**src/rtl/kappa3_dbg_sequencer.sv**
```systemverilog
// Debug command sequencer: turns cmd/rsp transactions into timed strobes on the core debug port.
// Optional build macro KAPPA3_DBG_REGDUMP_EN enables op 7 (DUMP x0..x31, 32 responses).

module kappa3_dbg_sequencer #(
   parameter int unsigned SETTLE_CYCLES = 2,
   parameter int unsigned STEP_TIMEOUT  = 255
) (
   input  logic        clock,
   input  logic        reset,
   input  logic        cmd_valid,
   output logic        cmd_ready,
   input  logic [2:0]  cmd_op,
   input  logic [31:0] cmd_addr,
   input  logic [31:0] cmd_data,
   output logic        rsp_valid,
   input  logic        rsp_ready,
   output logic [31:0] rsp_data,
   output logic        rsp_err,
   output logic [31:0] dbg_in,
   output logic [31:0] dbg_mem_addr,
   output logic [4:0]  dbg_reg_addr,
   output logic        dbg_pc_ld,
   output logic        dbg_reg_ld,
   output logic        dbg_mem_read,
   output logic        dbg_mem_write,
   output logic        step_inst,
   input  logic        running,
   input  logic [31:0] dbg_pc_out,
   input  logic [31:0] dbg_reg_out,
   input  logic [31:0] dbg_mem_out
);

   typedef enum logic [2:0] {StIdle, StSetup, StStrobe, StSettle, StStepWait, StResp} state_e;

   localparam logic [2:0] OpWmem = 3'd0;
   localparam logic [2:0] OpRmem = 3'd1;
   localparam logic [2:0] OpWreg = 3'd2;
   localparam logic [2:0] OpRreg = 3'd3;
   localparam logic [2:0] OpWpc  = 3'd4;
   localparam logic [2:0] OpRpc  = 3'd5;
   localparam logic [2:0] OpStep = 3'd6;
   localparam logic [2:0] OpDump = 3'd7;

   localparam logic [7:0] SettleLast = 8'(SETTLE_CYCLES - 1);
   localparam logic [7:0] StepLimit  = 8'(STEP_TIMEOUT);

   state_e     state_q;
   logic [2:0] op_q;
   // Settle counter, or cycles since the step strobe while in StStepWait.
   logic [7:0] cnt_q;
   logic       op_illegal;
   logic       dump_more;

`ifdef KAPPA3_DBG_REGDUMP_EN
   logic [4:0] dump_idx_q;
   assign op_illegal = 1'b0;
   assign dump_more  = (op_q == OpDump) && (dump_idx_q != 5'd31);
`else
   assign op_illegal = (cmd_op == OpDump);
   assign dump_more  = 1'b0;
`endif

   always_ff @(posedge clock or negedge reset) begin
      if (!reset) begin
         state_q       <= StIdle;
         op_q          <= 3'd0;
         cnt_q         <= 8'd0;
         cmd_ready     <= 1'b0;
         rsp_valid     <= 1'b0;
         rsp_data      <= 32'd0;
         rsp_err       <= 1'b0;
         dbg_in        <= 32'd0;
         dbg_mem_addr  <= 32'd0;
         dbg_reg_addr  <= 5'd0;
         dbg_pc_ld     <= 1'b0;
         dbg_reg_ld    <= 1'b0;
         dbg_mem_read  <= 1'b0;
         dbg_mem_write <= 1'b0;
         step_inst     <= 1'b0;
`ifdef KAPPA3_DBG_REGDUMP_EN
         dump_idx_q    <= 5'd0;
`endif
      end else begin
         dbg_pc_ld     <= 1'b0;
         dbg_reg_ld    <= 1'b0;
         dbg_mem_read  <= 1'b0;
         dbg_mem_write <= 1'b0;
         step_inst     <= 1'b0;
         case (state_q)
            StIdle: begin
               cmd_ready <= 1'b1;
               if (cmd_valid && cmd_ready) begin
                  cmd_ready    <= 1'b0;
                  op_q         <= cmd_op;
                  dbg_in       <= cmd_data;
                  dbg_mem_addr <= cmd_addr;
                  dbg_reg_addr <= (cmd_op == OpDump) ? 5'd0 : cmd_addr[4:0];
                  rsp_data     <= 32'd0;
                  rsp_err      <= 1'b0;
                  cnt_q        <= 8'd0;
`ifdef KAPPA3_DBG_REGDUMP_EN
                  dump_idx_q   <= 5'd0;
`endif
                  if (op_illegal) begin
                     rsp_err   <= 1'b1;
                     rsp_valid <= 1'b1;
                     state_q   <= StResp;
                  end else begin
                     state_q   <= StSetup;
                  end
               end
            end
            StSetup: begin
               case (op_q)
                  OpWmem:  dbg_mem_write <= 1'b1;
                  OpRmem:  dbg_mem_read  <= 1'b1;
                  OpWreg:  dbg_reg_ld    <= 1'b1;
                  OpWpc:   dbg_pc_ld     <= 1'b1;
                  OpStep:  step_inst     <= 1'b1;
                  default: ;
               endcase
               // Dump reads need no strobe, so they go straight to settling.
               state_q <= (op_q == OpDump) ? StSettle : StStrobe;
            end
            StStrobe: begin
               if (op_q == OpStep) begin
                  cnt_q   <= 8'd1;
                  state_q <= StStepWait;
               end else begin
                  cnt_q   <= 8'd0;
                  state_q <= StSettle;
               end
            end
            StSettle: begin
               if (cnt_q == SettleLast) begin
                  case (op_q)
                     OpRmem:  rsp_data <= dbg_mem_out;
                     OpRreg:  rsp_data <= dbg_reg_out;
                     OpRpc:   rsp_data <= dbg_pc_out;
                     OpDump:  rsp_data <= dbg_reg_out;
                     default: ;
                  endcase
                  cnt_q     <= 8'd0;
                  rsp_valid <= 1'b1;
                  state_q   <= StResp;
               end else begin
                  cnt_q <= cnt_q + 8'd1;
               end
            end
            StStepWait: begin
               // running is ignored until two cycles after the strobe.
               if (cnt_q >= 8'd2 && !running) begin
                  cnt_q     <= 8'd0;
                  rsp_valid <= 1'b1;
                  state_q   <= StResp;
               end else if (cnt_q >= StepLimit) begin
                  cnt_q     <= 8'd0;
                  rsp_err   <= 1'b1;
                  rsp_valid <= 1'b1;
                  state_q   <= StResp;
               end else begin
                  cnt_q <= cnt_q + 8'd1;
               end
            end
            StResp: begin
               if (rsp_ready) begin
                  rsp_valid <= 1'b0;
                  if (dump_more) begin
                     rsp_data <= 32'd0;
                     state_q  <= StSetup;
`ifdef KAPPA3_DBG_REGDUMP_EN
                     dump_idx_q   <= dump_idx_q + 5'd1;
                     dbg_reg_addr <= dump_idx_q + 5'd1;
`endif
                  end else begin
                     cmd_ready <= 1'b1;
                     state_q   <= StIdle;
                  end
               end
            end
            default: state_q <= StIdle;
         endcase
      end
   end

endmodule

```
**config.mk**
```make
export PLATFORM = asap7
export DESIGN_NAME = kappa3_dbg_sequencer
export DESIGN_NICKNAME = d
export VERILOG_FILES = /design/src/rtl/kappa3_dbg_sequencer.sv
export SDC_FILE = /design/constraint.sdc
export NUM_CORES = 1
export LEC_CHECK = 0
export ABC_AREA = 1
export BUFFER_PORTS_ARGS = -buffer_cell BUFx2_ASAP7_75t_R
export CAP_MARGIN = 20
export CORE_MARGIN = 1.2
export CORE_UTILIZATION = 35
export CORNER = WC
export DETAILED_ROUTE_END_ITERATION = 12
export GPL_ROUTABILITY_DRIVEN = 0
export GPL_TIMING_DRIVEN = 0
export PLACE_DENSITY = 0.59
export SLEW_MARGIN = 20
export SYNTH_ARGS = -nofsm -noshare
export SYNTH_HDL_FRONTEND = slang
export SYNTH_SLANG_ARGS = --single-unit
```
**constraint.sdc**
```tcl
# times in ps, capacitances in fF
create_clock -name clock -period 520 [get_ports clock]
set_clock_uncertainty 20 [all_clocks]
set_input_delay 104 -clock clock [delete_from_list [all_inputs] [get_ports clock]]
set_output_delay 104 -clock clock [all_outputs]
set_load 2 [all_outputs]
```
==> impl_metrics.ini <==
[detailed_routing]
ant_nets = 0
drc = 0
drt_pass1_iterations = 4
viasPerCell = 5.79
dr_total_vias = 7805
drt-total-wl_um = 2470
routedWlPerCell_um = 1.83
drt-initial-drc-count = 166

[finish]
final_util_pct = 50.9
stdcell_count = 1347
nNetsFinal = 1380
multi_input_area_um2 = 42.3
drive_above_1_share_pct = 36.4
antenna-diode-count = 0
synthToLayoutAreaGrowth_pct = 42.8
final-seq-area_um2 = 46.6
nFillCells = 1541

[clock_tree]
cts_root_buf = BUFx4
cts_tree = built
worstSkewPairLatency_ps = 123
clk_path_buf_depth = 2
cts_max_level = 4
cts-buffers-inserted = 17
cts_sinks = 123
path_clk_slew_ps = 23

[floorplan]
die-area_um2 = 365
coreArea_um2 = 274
initial_core_util_pct = 35.6
die_h_um = 19.1
fp.dieW_um = 19.1
ioPinCount = 277
rows = 61

[power]
total_power_mw = 1.40
p_leak_nw = 1330
ir_drop_mv = 5.23
power.density_nw_per_um2 = 10100

[sta]
tightestPinTransition_ps = 101
fmax_ghz = 1.99
slew_headroom_pct = 68.3
post-route-period-util_pct = 96.7
rsz0062_at_grt = no
setup_tns_ps = 0
period_needed_ps = 503
final-hold-violation-count = 0
finalMaxSlewViolations = 0
setup_viol = 0

[hold_path]
hold_path.class = in -> async

[critical_path]
critPathKind = reg -> reg
cp_data_required_time_ps = 587
crit_path_start_kind = flip-flop
cp_max_fo = 10
cp-end-kind = flip-flop
worstPathArrival_ps = 570
ff2ff_path_depth = 8

[grt]
grt_usage_pct = 8.14
grt_max_degree = 58
grt_pass1_vias = 7410
grt.overflow.total = 0
grt_pass1_wl_um = 3790

[placement]
hpwl_um = 1920
dp_cells = 1241
io_buffer_count = 276

[synthesis]
ys_seq_area_share_pct = 47.8
syn_inst = 719
syn_area_um2 = 97.6
yosysUniqueCellTypes = 27
syn_area_per_cell_um2 = 0.136
ys_ff_latch = 123
yosys_warnings = 1

[flow_run]
maxCapViolCount = 0

[status]
status = finished clean
[flip-flops by register name, summed over array words and instances (netlist names), 3 cells and up]
| register | flops |
|---|---|
| dbg_reg_addr | 5 |
| op_q | 3 |
| cnt_q | 8 |
| dbg_in | 32 |
| state_q | 3 |
| rsp_data | 32 |
| dbg_mem_addr | 32 |
[critical path, stage by stage (launching register included)]
cell and delay, ps:
DFFASRHQNx1 116, INVx1 46, NAND3x1 52, AOI21x1 42, AO21x1 61, NOR2x2 35
BUFx4f 50, NAND2x1 22, NAND2x1 20
[cell usage after synthesis]
library cell | instances | area share, %
AOI22x1 | 32 | 4.8
AOI21x1 | 37 | 4.4
TIEHIx1 | 1 | 0.045
AO21x1 | 71 | 6.4
OR2x2 | 2 | 0.18
XNOR2x2 | 2 | 0.33
AND2x2 | 12 | 1.1
BUFx4f | 6 | 0.72
INVx1 | 129 | 5.8
NOR2x2 | 3 | 0.45
AND4x1 | 5 | 0.52
OAI21x1 | 10 | 1.2
NOR2x1 | 78 | 7.0
XOR2x2 | 2 | 0.33
OA21x2 | 2 | 0.21
INVx2 | 2 | 0.12
NAND2x1 | 145 | 13
OAI22x1 | 2 | 0.30
AND3x1 | 5 | 0.45
OR3x1 | 7 | 0.63
BUFx3 | 5 | 0.45
DFFASRHQNx1 | 123 | 48
NOR3x1 | 1 | 0.16
AO22x1 | 5 | 0.67
NAND3x1 | 6 | 0.99
NAND2x2 | 2 | 0.30
BUFx2 | 24 | 1.8
[through the flow]
step                      instance area [um2]  setup slack [ps]  hold WS [ps]
after floorplan                           103              58.3          55.8
after global routing                      139            0.0949          4.20
after CTS                                 138              4.14          9.26
after detailed placement                  128              9.23          69.3
final                                     139              16.9          12.8
after global placement                    127             -1.40          71.7
[path summary, 6_finish.rpt]
path                       slack [ps]                            to                   start
max                                17      rsp_data[13]$_DFFE_PN0P_  state_q[1]$_DFFE_PN0P_
min                                13  dbg_mem_addr[17]$_DFFE_PN0P_                   reset
max reg2reg                        17      rsp_data[13]$_DFFE_PN0P_  state_q[1]$_DFFE_PN0P_
min reg2reg                        71         rsp_valid$_DFFE_PN0P_   rsp_valid$_DFFE_PN0P_
max in group asynchronous         410   dbg_mem_addr[5]$_DFFE_PN0P_                   reset
min in group clock                 13         rsp_valid$_DFFE_PN0P_               rsp_ready
[cells by family after synthesis]
family / Yosys count / synth area share [%]
other: 1 / 0.0448
and+or+nand+nor: 266 / 24.7
DFF: 123 / 47.8
buffers and inverters: 166 / 8.86
AOI/OAI and AO/OA: 159 / 17.9
xor gates and xnor gates: 4 / 0.657
[power by group]
part | internal (mW) | total (mW) | switching [mW]
clock network | 0.142 | 0.244 | 0.102
logic | 0.323 | 0.746 | 0.422
registers | 0.350 | 0.411 | 0.0605
[final cells by class]
| cell class | instances | area share, % |
|---|---|---|
| Inverter | 131 | 4.13 |
| Tap cell | 122 | 2.55 |
| Multi-Input combinational cell | 429 | 30.3 |
| Clock buffer | 21 | 3.00 |
| Timing Repair Buffer | 352 | 19.1 |
| Sequential cell | 123 | 33.5 |
| Tie cell | 123 | 3.86 |
| Clock inverter | 11 | 1.43 |
| Buffer | 35 | 2.13 |
[metal layers]
metal / vias to the layer above / GRT usage (%) / wire length (um)
M7: - / 0 / 0
M6: 0 / 0 / 0
M5: 0 / 4.62 / 223
M4: 198 / 2.59 / 195
M3: 428 / 14.9 / 1090
M2: 4088 / 18.3 / 952
M1: 3091 / - / -
[what timing repair did]
| item | 4_1_cts | 5_1_grt |
|---|---|---|
| setup buffers | 0 | 10 |
| hold buffers | 64 | 0 |
| endpoints found under the hold margin | 77 | 0 |
| resized for setup | 0 | 6 |
| setup endpoints to repair | 0 | 92 |
[placed cells by master (no fill, tap or decap), types with 2 or more instances in the layout]
master	count
NOR2x1	78
BUFx2	364
NAND2x2	2
OR2x2	2
OR3x1	7
BUFx24	2
NAND3x1	6
XOR2x2	2
AOI22x1	32
AOI21x1	37
NAND2x1	145
CKINVDCx5p33	3
AND4x1	5
TIEHIx1	123
INVx5	4
BUFx4f	6
AND3x1	5
NOR2x2	3
INVx2	2
OA21x2	2
AO22x1	5
AND2x2	12
BUFx3	13
DFFASRHQNx1	123
BUFx10	20
INVx1	129
AO21x1	71
OAI22x1	2
OAI21x1	10
XNOR2x2	2
Power figures use the tool's default switching activity.
